==> src/rtl/rv32_mem_pkg.sv <==
// Shared encodings for the rv32i memory path: access sizes, requester owner ids
// and the return-tag layout carried through the arbiter's read-return pipe.
package rv32_mem_pkg;

    localparam logic [1:0] MODE_B = 2'b00;
    localparam logic [1:0] MODE_H = 2'b01;
    localparam logic [1:0] MODE_W = 2'b10;

    localparam logic OWN_I = 1'b0;
    localparam logic OWN_D = 1'b1;

    // One tag per issued cycle: valid marks a read, owner says who gets the data.
    typedef struct packed {
        logic valid;
        logic owner;
    } ret_tag_t;

    // Build the tag pushed into the return pipe for the current cycle.
    function automatic ret_tag_t make_tag(input logic is_read, input logic owner);
        ret_tag_t t;
        t.valid = is_read;
        t.owner = is_read ? owner : OWN_I;
        return t;
    endfunction

endpackage

==> src/rtl/arb_ret_pipe.sv <==
// Fixed-depth tag shift register: one entry per cycle, tail emerges DEPTH
// cycles after the push, matching the memory's read latency.
module arb_ret_pipe #(
    parameter int DEPTH = 1,
    parameter int W     = 2
) (
    input  logic         clk,
    input  logic         n_rst,
    input  logic [W-1:0] tag_i,
    output logic [W-1:0] tag_o
);

    logic [W-1:0] pipe_q [DEPTH];

    // Shift tags toward the tail each cycle; reset discards everything in flight.
    always_ff @(posedge clk or negedge n_rst) begin
        if (!n_rst) begin
            for (int k = 0; k < DEPTH; k++) begin
                pipe_q[k] <= '0;
            end
        end else begin
            pipe_q[0] <= tag_i;
            for (int k = 1; k < DEPTH; k++) begin
                pipe_q[k] <= pipe_q[k-1];
            end
        end
    end

    assign tag_o = pipe_q[DEPTH-1];

endmodule

==> src/rtl/mem_arb.sv <==
// Single-port memory arbiter between instruction fetch and load/store.
// Data wins by default; a saturating starvation counter forces a fetch grant
// after STARVE_MAX consecutive fetch losses. Read returns are routed by a tag
// pipe that mirrors the memory's fixed read latency.
module mem_arb
    import rv32_mem_pkg::*;
#(
    parameter int ADDR_W     = 8,
    parameter int DATA_W     = 32,
    parameter int STORE_M    = 2,
    parameter int RD_LAT     = 1,
    parameter int STARVE_MAX = 3
) (
    input  logic               clk,
    input  logic               n_rst,
    input  logic               i_req,
    input  logic [ADDR_W-1:0]  i_addr,
    output logic               i_gnt,
    output logic               i_rvalid,
    output logic [DATA_W-1:0]  i_rdata,
    input  logic               d_req,
    input  logic               d_we,
    input  logic [STORE_M-1:0] d_mode,
    input  logic [ADDR_W-1:0]  d_addr,
    input  logic [DATA_W-1:0]  d_wdata,
    output logic               d_gnt,
    output logic               d_rvalid,
    output logic [DATA_W-1:0]  d_rdata,
    output logic               m_en,
    output logic               m_we,
    output logic [STORE_M-1:0] m_mode,
    output logic [ADDR_W-1:0]  m_addr,
    output logic [DATA_W-1:0]  m_wdata,
    input  logic [DATA_W-1:0]  m_rdata
);

    localparam logic [3:0] STARVE_LIM = 4'(STARVE_MAX);

    logic [3:0]         starve_q;
    logic [3:0]         starve_d;
    logic               starve_full_s;
    logic               i_gnt_s;
    logic               d_gnt_s;
    logic               m_en_s;
    logic               m_we_s;
    logic [STORE_M-1:0] m_mode_s;
    logic [ADDR_W-1:0]  m_addr_s;
    logic [DATA_W-1:0]  m_wdata_s;
    ret_tag_t           tag_in_s;
    ret_tag_t           tag_out_s;

    assign starve_full_s = (starve_q == STARVE_LIM);

    // Grant selection: data by default, fetch when alone or when starved.
    always_comb begin
        i_gnt_s = 1'b0;
        d_gnt_s = 1'b0;
        if (!n_rst) begin
            i_gnt_s = 1'b0;
            d_gnt_s = 1'b0;
        end else if (d_req && !(i_req && starve_full_s)) begin
            d_gnt_s = 1'b1;
        end else if (i_req) begin
            i_gnt_s = 1'b1;
        end else begin
            i_gnt_s = 1'b0;
            d_gnt_s = 1'b0;
        end
    end

    // Next starvation count: count fetch losses, clear on fetch win or no fetch.
    always_comb begin
        starve_d = starve_q;
        if (!i_req || i_gnt_s) begin
            starve_d = 4'd0;
        end else if (starve_q < STARVE_LIM) begin
            starve_d = starve_q + 4'd1;
        end else begin
            starve_d = starve_q;
        end
    end

    // Starvation counter state.
    always_ff @(posedge clk or negedge n_rst) begin
        if (!n_rst) begin
            starve_q <= 4'd0;
        end else begin
            starve_q <= starve_d;
        end
    end

    // Drive the memory command from whichever request was granted.
    always_comb begin
        m_en_s    = 1'b0;
        m_we_s    = 1'b0;
        m_mode_s  = '0;
        m_addr_s  = '0;
        m_wdata_s = '0;
        case ({i_gnt_s, d_gnt_s})
            2'b10: begin
                m_en_s   = 1'b1;
                m_we_s   = 1'b0;
                m_mode_s = STORE_M'(MODE_W);
                m_addr_s = i_addr;
            end
            2'b01: begin
                m_en_s    = 1'b1;
                m_we_s    = d_we;
                m_mode_s  = d_mode;
                m_addr_s  = d_addr;
                m_wdata_s = d_wdata;
            end
            default: begin
                m_en_s    = 1'b0;
                m_we_s    = 1'b0;
                m_mode_s  = '0;
                m_addr_s  = '0;
                m_wdata_s = '0;
            end
        endcase
    end

    assign tag_in_s = make_tag(m_en_s & ~m_we_s, d_gnt_s ? OWN_D : OWN_I);

    arb_ret_pipe #(
        .DEPTH (RD_LAT),
        .W     (2)
    ) u_ret_pipe (
        .clk   (clk),
        .n_rst (n_rst),
        .tag_i (tag_in_s),
        .tag_o (tag_out_s)
    );

    assign i_gnt    = i_gnt_s;
    assign d_gnt    = d_gnt_s;
    assign m_en     = m_en_s;
    assign m_we     = m_we_s;
    assign m_mode   = m_mode_s;
    assign m_addr   = m_addr_s;
    assign m_wdata  = m_wdata_s;
    assign i_rvalid = tag_out_s.valid & (tag_out_s.owner == OWN_I);
    assign d_rvalid = tag_out_s.valid & (tag_out_s.owner == OWN_D);
    assign i_rdata  = m_rdata;
    assign d_rdata  = m_rdata;

endmodule

==> config.mk <==
export PLATFORM = asap7
export DESIGN_NAME = mem_arb
export DESIGN_NICKNAME = d
export VERILOG_FILES = /design/src/rtl/rv32_mem_pkg.sv /design/src/rtl/arb_ret_pipe.sv /design/src/rtl/mem_arb.sv
export SDC_FILE = /design/constraint.sdc
export NUM_CORES = 1
export LEC_CHECK = 0
export ABC_AREA = 1
export CAP_MARGIN = 25
export CORE_ASPECT_RATIO = 1.75
export CORE_MARGIN = 1
export CORE_UTILIZATION = 50
export CORNER = BC
export DETAILED_ROUTE_END_ITERATION = 12
export DONT_BUFFER_PORTS = 1
export HOLD_SLACK_MARGIN = 12.0
export PLACE_DENSITY = 0.76
export SKIP_CTS_REPAIR_TIMING = 1
export SYNTH_ARGS = -nofsm -noshare
export SYNTH_HDL_FRONTEND = slang
export SYNTH_SLANG_ARGS = --single-unit
==> constraint.sdc <==
# times in ps, capacitances in fF
create_clock -name clk -period 154 [get_ports clk]
set_input_delay 0 -clock clk [delete_from_list [all_inputs] [get_ports clk]]
set_output_delay 0 -clock clk [all_outputs]
set_load 0.5 [all_outputs]
==> results of run 1 <==
## layout by cell type (no fill, tap or decap)
cell type	instances
BUFx2	104
AND3x1	35
INVx1	14
OAI21x1	12
NAND2x1	10
BUFx3	7
NOR2x1	6
DFFASRHQNx1	6
TIEHIx1	6
BUFx6f	5
NOR3x1	3
AOI21x1	2
AND2x4	1
INVx3	1
NOR2x2	1
NAND3x1	1
INVx2	1
INVx4	1
NAND2x2	1
AO21x1	1
BUFx4f	1
## final cells by class
cell class	instances	area [um2]	share of cell area, %
well taps	54	1.575	7.412
multi-input cells	73	7.261	34.18
repair buffers	114	8.821	41.52
inverters	17	0.8311	3.912
flip-flops and latches	6	2.274	10.71
clock buffers	3	0.2187	1.030
tie cells	6	0.2624	1.235
## metrics by stage
step	total power [mW]	setup WS (ps)	setup TNS [ps]	util (%)	instance area [um2]
global placement	0.09841	6.746	0	41.61	12.61
detailed placement	0.09929	2.537	0	41.61	12.61
finish	0.2196	-22.84	-694.1	70.08	21.24
global route	0.2301	-29.59	-1011	70.08	21.24
floorplan	0.1330	0.9912	0	-	15.88
CTS	0.1457	-26.68	-750.4	42.33	12.83
## Yosys cell counts (all sizes together)
library cell,count
OAI21,12
AND3,35
NAND3,1
NAND2,11
NOR3,3
DFFASRHQN,6
AND2,1
AO21,1
AOI21,2
BUF,72
NOR2,7
INV,17
TIEHI,1
## cells by family after synthesis
family | share of synthesized area, %
other | 0.2799
buffers and inverters | 39.09
flip-flops | 14.55
AND/OR/NAND/NOR | 35.07
AO/OA/AOI/OAI | 11.01
## worst max-delay path, stage by stage (launching register included)
cell	delay (ps)
DFFASRHQNx1	54
NOR2x1	17
NAND2x1	10
OAI21x1	18
NOR2x2	14
BUFx6f	17
NAND2x1	10
OAI21x1	9
## path summary, 6_finish.rpt
check,endpoint,slack (ps),startpoint,cells after the start
worst min register to register,starve_q[3],44,starve_q[3],1
max in group asynchronous,u_ret_pipe.tag_o[0],119,n_rst,5
min in group asynchronous,starve_q[3],21,n_rst,5
worst min-delay path,u_ret_pipe.tag_o[1],5,d_we,4
worst max-delay path,m_addr[4],-23,starve_q[1],7
worst max register to register,u_ret_pipe.tag_o[1],-4,starve_q[1],7
## power groups by stage
stage	Sequential [mW]	Combinational, mW	Clock (mW)
floorplan	0.0444	0.0885	0
global placement	0.0446	0.0538	0
detailed placement	0.0447	0.0545	0
CTS	0.0441	0.0547	0.0470
global route	0.0442	0.136	0.0503
finish	0.0441	0.129	0.0464
## registers in the layout (all words and copies together) (netlist names)
signal,cells
starve_q,4
u_ret_pipe.tag_o,2
## per-layer routing
layer  part of all wire (%)  up-vias  track usage, %
M7                        0        -               0
M6                        0        0           3.270
M5                       10        0           5.143
M4                       26      102           7.704
M3                       40      210           10.85
M2                       23      701           8.964
M1                        -      565               -
==> run summary, run 1 <==
CTS sink cnt: 6
crit path DAT: 177 ps
sequential element share of the synthesized area: 14.55%
M4 wire length: 140 um
Clk pwr share: 21.1%
initial cell density of the core: 51.56%
gr usage total: 6.803%
Pleak: 11.66 nW
Mapped Area: 15.63 um2
die area: 58.50 um2
final wirelength: 533 um
DRT antenna net count: 0
fmax: 5655 MHz
area fraction of the dominant cell type after synthesis: 31.72%
VDD IR-drop max: 2.442 mV
CTS tree: built
top cells by area, synth: BUFx2 32%, AND3x1 20%, DFFASRHQNx1 15%, OAI21x1 9.0%, NAND2x1 6.2%
Req. time, crit path: 154 ps
RSZ-0062 raised after global routing: true
final slew viol count: 0
register share of total power: 20.1%
drt wl/cell: 1.952 um
CTS Buf Count: 3
Avg Inst Size Synth: 0.09249 um2
skew final: 1.113 ps
H-tree levels: 1
final worst slack: -22.84 ps
GRT overflow: 0
M3 WL: 212 um
Slew headroom: 87.77%
Min Hold Slack: 4.775 ps
Synth cell types: 16
drt drc: 0
die height: 9.396 um
clock slew at reported path FFs: 9 ps
critical path fanouts, max: 5
fin crit share: 114.8%
vias per cell: 5.780
Yosys top cell by area: BUFx2
DP Wirelength: 310.8 um
port bufs: 0
detailed-router iteration count before antenna repair: 2
core box area: 30.31 um2
vias in the first global route: 1,059
Tmin final: 176.8 ps
share of layout cells above drive strength 1: 56.16%
P_sw: 0.07919 mW
PwrDens: 10,340 nW/um2
die width: 6.226 um
Syn Inst Count: 169
area delta synth->final: 35.91%
critical path class: flip-flop to output port
min-delay worst type: primary input to flip-flop
proportion of power drawn by combinational gates: 58.8%
YS warnings: 1
failing checks: negative setup slack
M2 WL: 124 um
CP endpoint kind: output port
drt first-iter violations: 22
endpoints failing setup: 48
crit path launch type: flip-flop
fin cells: 273
Fin. Hold Viols: 0
RD Place Congestion: 0.5486
Antenna Cells: 0
placed cells: 161
Via Count: 1,578
Root Buffer: BUFx2
row cnt: 27
pin count of the biggest net entering global routing: 43
switching fraction of total power: 36.05%
IO Count: 199
Worst-Skew Late Latency: 27 ps
fill count: 143
status: finished with violations
max-cap viol count: 0
register bit total from synthesis: 6
Internal: 0.1404 mW
first-pass GRT wire length: 501 um
Final nets: 308
clk buf depth: 2
Worst Tran Pin Value: 39.15 ps
Power figures use the tool's default switching activity.
==> run 2: changes to the inputs <==
- GPL_ROUTABILITY_DRIVEN: default -> 0
- SETUP_SLACK_MARGIN: default -> 15.0
==> run 2 against run 1 <==
The flow finishes with violations (negative hold slack, negative setup slack). Register-to-register slack got worse by 12 ps. Count of clock-buffer cells in the layout did not move. Combinational power about the same. Clock skew fell by 0.066 ps. Die area did not move. Setup slack better by 2.5 ps. Cell count increased by 0.37%. Critical endpoint is now m_addr[1].
==> run summary, run 2 (synthesis gave the netlist of run 1 again) <==
status: finished with violations
failing checks: negative hold slack, negative setup slack
final worst slack: -20.31 ps
core box area: 30.31 um2
Reg with most FFs: starve_q
FF-to-FF End: starve_q[1]
P_sw: 0.07804 mW
Final nets: 309
Antenna Cells: 0
share of layout cells above drive strength 1: 55.91%
max FFs per register: 4
final slew viol count: 0
pin count of the biggest net entering global routing: 43
Min Hold Slack: -44.69 ps
detailed-router iteration count before antenna repair: 4
VDD IR-drop max: 2.483 mV
CTS tree: built
proportion of power drawn by combinational gates: 59.4%
fmax: 5737 MHz
die area: 58.50 um2
skew final: 1.047 ps
switching fraction of total power: 35.25%
critical path class: flip-flop to output port
H-tree levels: 1
crit path DAT: 174 ps
CTS sink cnt: 6
Via Count: 1,589
port bufs: 0
Worst Tran Pin Value: 40.70 ps
RR Startpoint: starve_q[0]
IO Count: 199
Worst-Skew Late Latency: 26 ps
clk buf depth: 2
vias per cell: 5.799
GRT overflow: 0
crit path launch type: flip-flop
most common cell after layout, fill and taps aside: BUFx2
initial cell density of the core: 51.56%
Clk pwr share: 21.1%
min-delay worst type: primary input to async pin
max-cap viol count: 0
r2r setup slk: -16 ps
drt wl/cell: 1.956 um
PwrDens: 10,340 nW/um2
CP endpoint kind: output port
DP Wirelength: 316.6 um
die width: 6.226 um
first-pass GRT wire length: 518 um
Internal: 0.1433 mW
endpoints failing setup: 52
Root Buffer: BUFx2
gr usage total: 6.983%
die height: 9.396 um
clock slew at reported path FFs: 9 ps
PnR Total Power: 0.2214 mW
Reg2Reg Depth: 7
Fin. Hold Viols: 11
Slew headroom: 87.28%
Pleak: 11.89 nW
DRT antenna net count: 0
CTS Buf Count: 3
register share of total power: 19.5%
drt drc: 0
final wirelength: 536 um
area delta synth->final: 37.03%
row cnt: 27
critical path fanouts, max: 4
RSZ-0062 raised after global routing: true
most frequent cells in the layout: 104 x BUFx2, 35 x AND3x1, 14 x INVx1
Tmin final: 174.3 ps
vias in the first global route: 1,074
fin crit share: 113.2%
drt first-iter violations: 29
Req. time, crit path: 154 ps
-- run 2: changes by cell type in the layout (fill, tap and decap cells not counted), sizes merged --
cell,delta
BUF,+1
-- run 2: critical path, stage by stage (launching register included) --
cell,delay [ps]
DFFASRHQNx1,50
NOR2x1,17
NAND2x1,10
OAI21x1,18
NOR2x2,16
BUFx6f,17
NAND2x1,10
OAI21x1,9
-- run 2: power groups by stage --
stage / sequential [mW] / combinational, mW / clock (mW)
after floorplan: 0.0444 / 0.0889 / 0
after global placement: 0.0438 / 0.0555 / 0
after detailed placement: 0.0440 / 0.0563 / 0
after CTS: 0.0433 / 0.0565 / 0.0476
after global routing: 0.0433 / 0.137 / 0.0504
final: 0.0432 / 0.132 / 0.0467
-- run 2: per-layer routing --
| layer | wire length, um | share of wire, % | GRT usage, % | up-vias |
|---|---|---|---|---|
| M7 | 0 | 0 | 0 | - |
| M6 | 0 | 0 | 2.390 | 0 |
| M5 | 56 | 10 | 5.429 | 2 |
| M4 | 130 | 24 | 7.473 | 100 |
| M3 | 225 | 42 | 11.91 | 229 |
| M2 | 123 | 23 | 8.970 | 691 |
| M1 | - | - | - | 567 |
-- run 2: cell type report --
| cell class | instances | area [um2] |
|---|---|---|
| clock buffer | 3 | 0.2187 |
| fill | 150 | 8.894 |
| inverter | 17 | 0.8311 |
| multi-input combinational | 73 | 7.203 |
| sequential | 6 | 2.274 |
| tap | 54 | 1.575 |
| tie | 6 | 0.2624 |
| timing repair buffer | 115 | 9.054 |
-- run 2: worst max-delay path by stage --
stage	startpoint	endpoint	slack [ps]	depth (start not counted)
global route	starve_q[0]	m_addr[1]	-27	7
floorplan	starve_q[1]	u_ret_pipe.tag_o[1]	4	6
CTS	starve_q[0]	m_addr[1]	-27	7
global placement	starve_q[0]	m_addr[4]	8	7
finish	starve_q[0]	m_addr[1]	-20	7
detailed placement	starve_q[0]	m_addr[1]	3	7
-- run 2: metrics by stage --
step	TNS [ps]	setup slack, ps	std cells	utilization (%)	cell area [um2]
finish	-610.4	-20.31	274	70.66	21.42
global route	-975.9	-27.49	274	70.66	21.42
CTS	-750.4	-26.98	164	42.52	12.89
detailed placement	0	2.660	161	41.80	12.67
global placement	0	7.840	161	41.80	12.67
floorplan	0	3.507	174	-	15.91
==> run 3: changes to the inputs <==
- PLACE_DENSITY: 0.76 -> 0.74
- clock period: 154 -> 210 ps (I/O delays scaled with it)
==> run 3 against run 2 <==
The run now ends clean. Die area unchanged. Count of clock-buffer cells in the layout is the same. Flip-flop and latch count is the same. First-iteration DRC count is 55% higher. Total power decreased by 31%. Sequential power fell by 25%. Register-to-register slack improved by 50 ps. Non-clock buffer count decreased by 10. Critical endpoint is now m_wdata[23]. Clock skew hardly changed. Core utilization shrank 4.5 points.
==> run summary, run 3 (synthesis gave the netlist of run 1 again) <==
status: completed
min-delay worst type: primary input to output port
fin crit share: 86.04%
Worst-Skew Late Latency: 26 ps
port bufs: 0
clock slew at reported path FFs: 9 ps
detailed-router iteration count before antenna repair: 2
most common cell after layout, fill and taps aside: BUFx2
DRT antenna net count: 0
pin count of the biggest net entering global routing: 43
critical path fanouts, max: 33
final worst slack: 29.32 ps
register area: 2.274 um2
skew final: 1.004 ps
Tmin final: 180.7 ps
HP Start: d_addr[4]
endpoints failing setup: 0
PwrDens: 7638 nW/um2
gr usage total: 6.929%
VDD IR-drop max: 1.514 mV
drt drc: 0
setup TNS: 0 ps
RSZ-0062 raised after global routing: false
Final nets: 299
core box area: 30.31 um2
Via Count: 1,546
fill count: 158
Fin. Hold Viols: 0
die area: 58.50 um2
RR Startpoint: starve_q[0]
GRT overflow: 0
Antenna Cells: 0
CTS sink cnt: 6
final slew viol count: 0
first-pass GRT wire length: 508 um
share of layout cells above drive strength 1: 53.33%
max-cap viol count: 0
Util after Layout: 66.14%
vias in the first global route: 1,025
vias per cell: 5.856
fmax: 5535 MHz
drt wl/cell: 1.989 um
final wirelength: 525 um
critical path class: flip-flop to output port
Root Buffer: BUFx2
Req. time, crit path: 210 ps
max FFs per register: 4
M2 WL: 130 um
CTS tree: built
M4 wire length: 111 um
crit path launch type: flip-flop
H-tree levels: 1
M3 WL: 232 um
Min Hold Slack: 9.953 ps
crit path DAT: 181 ps
initial cell density of the core: 51.56%
CP endpoint kind: output port
die width: 6.226 um
PnR Total Power: 0.1531 mW
area delta synth->final: 28.26%
setup slack at placement: 49.37 ps
most frequent cells in the layout: 104 x BUFx2, 35 x AND3x1, 15 x INVx1
Pleak: 10.60 nW
clk buf depth: 2
Multi-input gate area: 7.203 um2
Reg with most FFs: starve_q
CTS Buf Count: 3
die height: 9.396 um
IO Count: 199
Worst Tran Pin Value: 56.08 ps
Slew headroom: 82.48%
DP Wirelength: 318.4 um
row cnt: 27
drt first-iter violations: 45
critical path launch point: starve_q[1]
[run 3: metal layers]
layer | share of wire [%] | up-vias | track usage [%]
M2 | 25 | 686 | 10.70
M3 | 44 | 213 | 11.44
M6 | 0 | 0 | 2.767
M1 | - | 547 | -
M4 | 21 | 100 | 6.934
M5 | 9.7 | 0 | 4.286
M7 | 0 | - | 0
[run 3: per-stage QoR]
| step | instance area (um2) | instances |
|---|---|---|
| final | 20.05 | 264 |
| after global routing | 20.05 | 264 |
| after CTS | 12.51 | 161 |
| after detailed placement | 12.29 | 158 |
| after global placement | 12.29 | 158 |
| after floorplan | 15.85 | 174 |
[run 3: critical path, stage by stage (launching register included)]
cell and delay, ps:
DFFASRHQNx1 52, NOR3x1 19, AOI21x1 16, BUFx3 36, AND3x1 27
[run 3: final timing paths]
path,depth (start not counted),slack [ps],end
min reg2reg,1,44,starve_q[3]
min in group asynchronous,5,21,starve_q[3]
max reg2reg,7,35,u_ret_pipe.tag_o[1]
max,4,29,m_wdata[23]
max in group asynchronous,5,175,u_ret_pipe.tag_o[1]
min,2,10,m_addr[4]
[run 3: final cells by class]
cell class,count,share of cell area (%)
Timing Repair Buffer,105,38.47
Multi-Input combinational cell,73,35.93
Sequential cell,6,11.35
Tap cell,54,7.855
Inverter,17,4.000
Tie cell,6,1.309
Clock buffer,3,1.091
[run 3: report_power, final]
part / internal, mW / leakage [nW] / switching [mW]
clock: 0.0189 / 0.130 / 0.0154
sequential: 0.0297 / 0.630 / 0.00255
combinational: 0.0481 / 9.83 / 0.0384
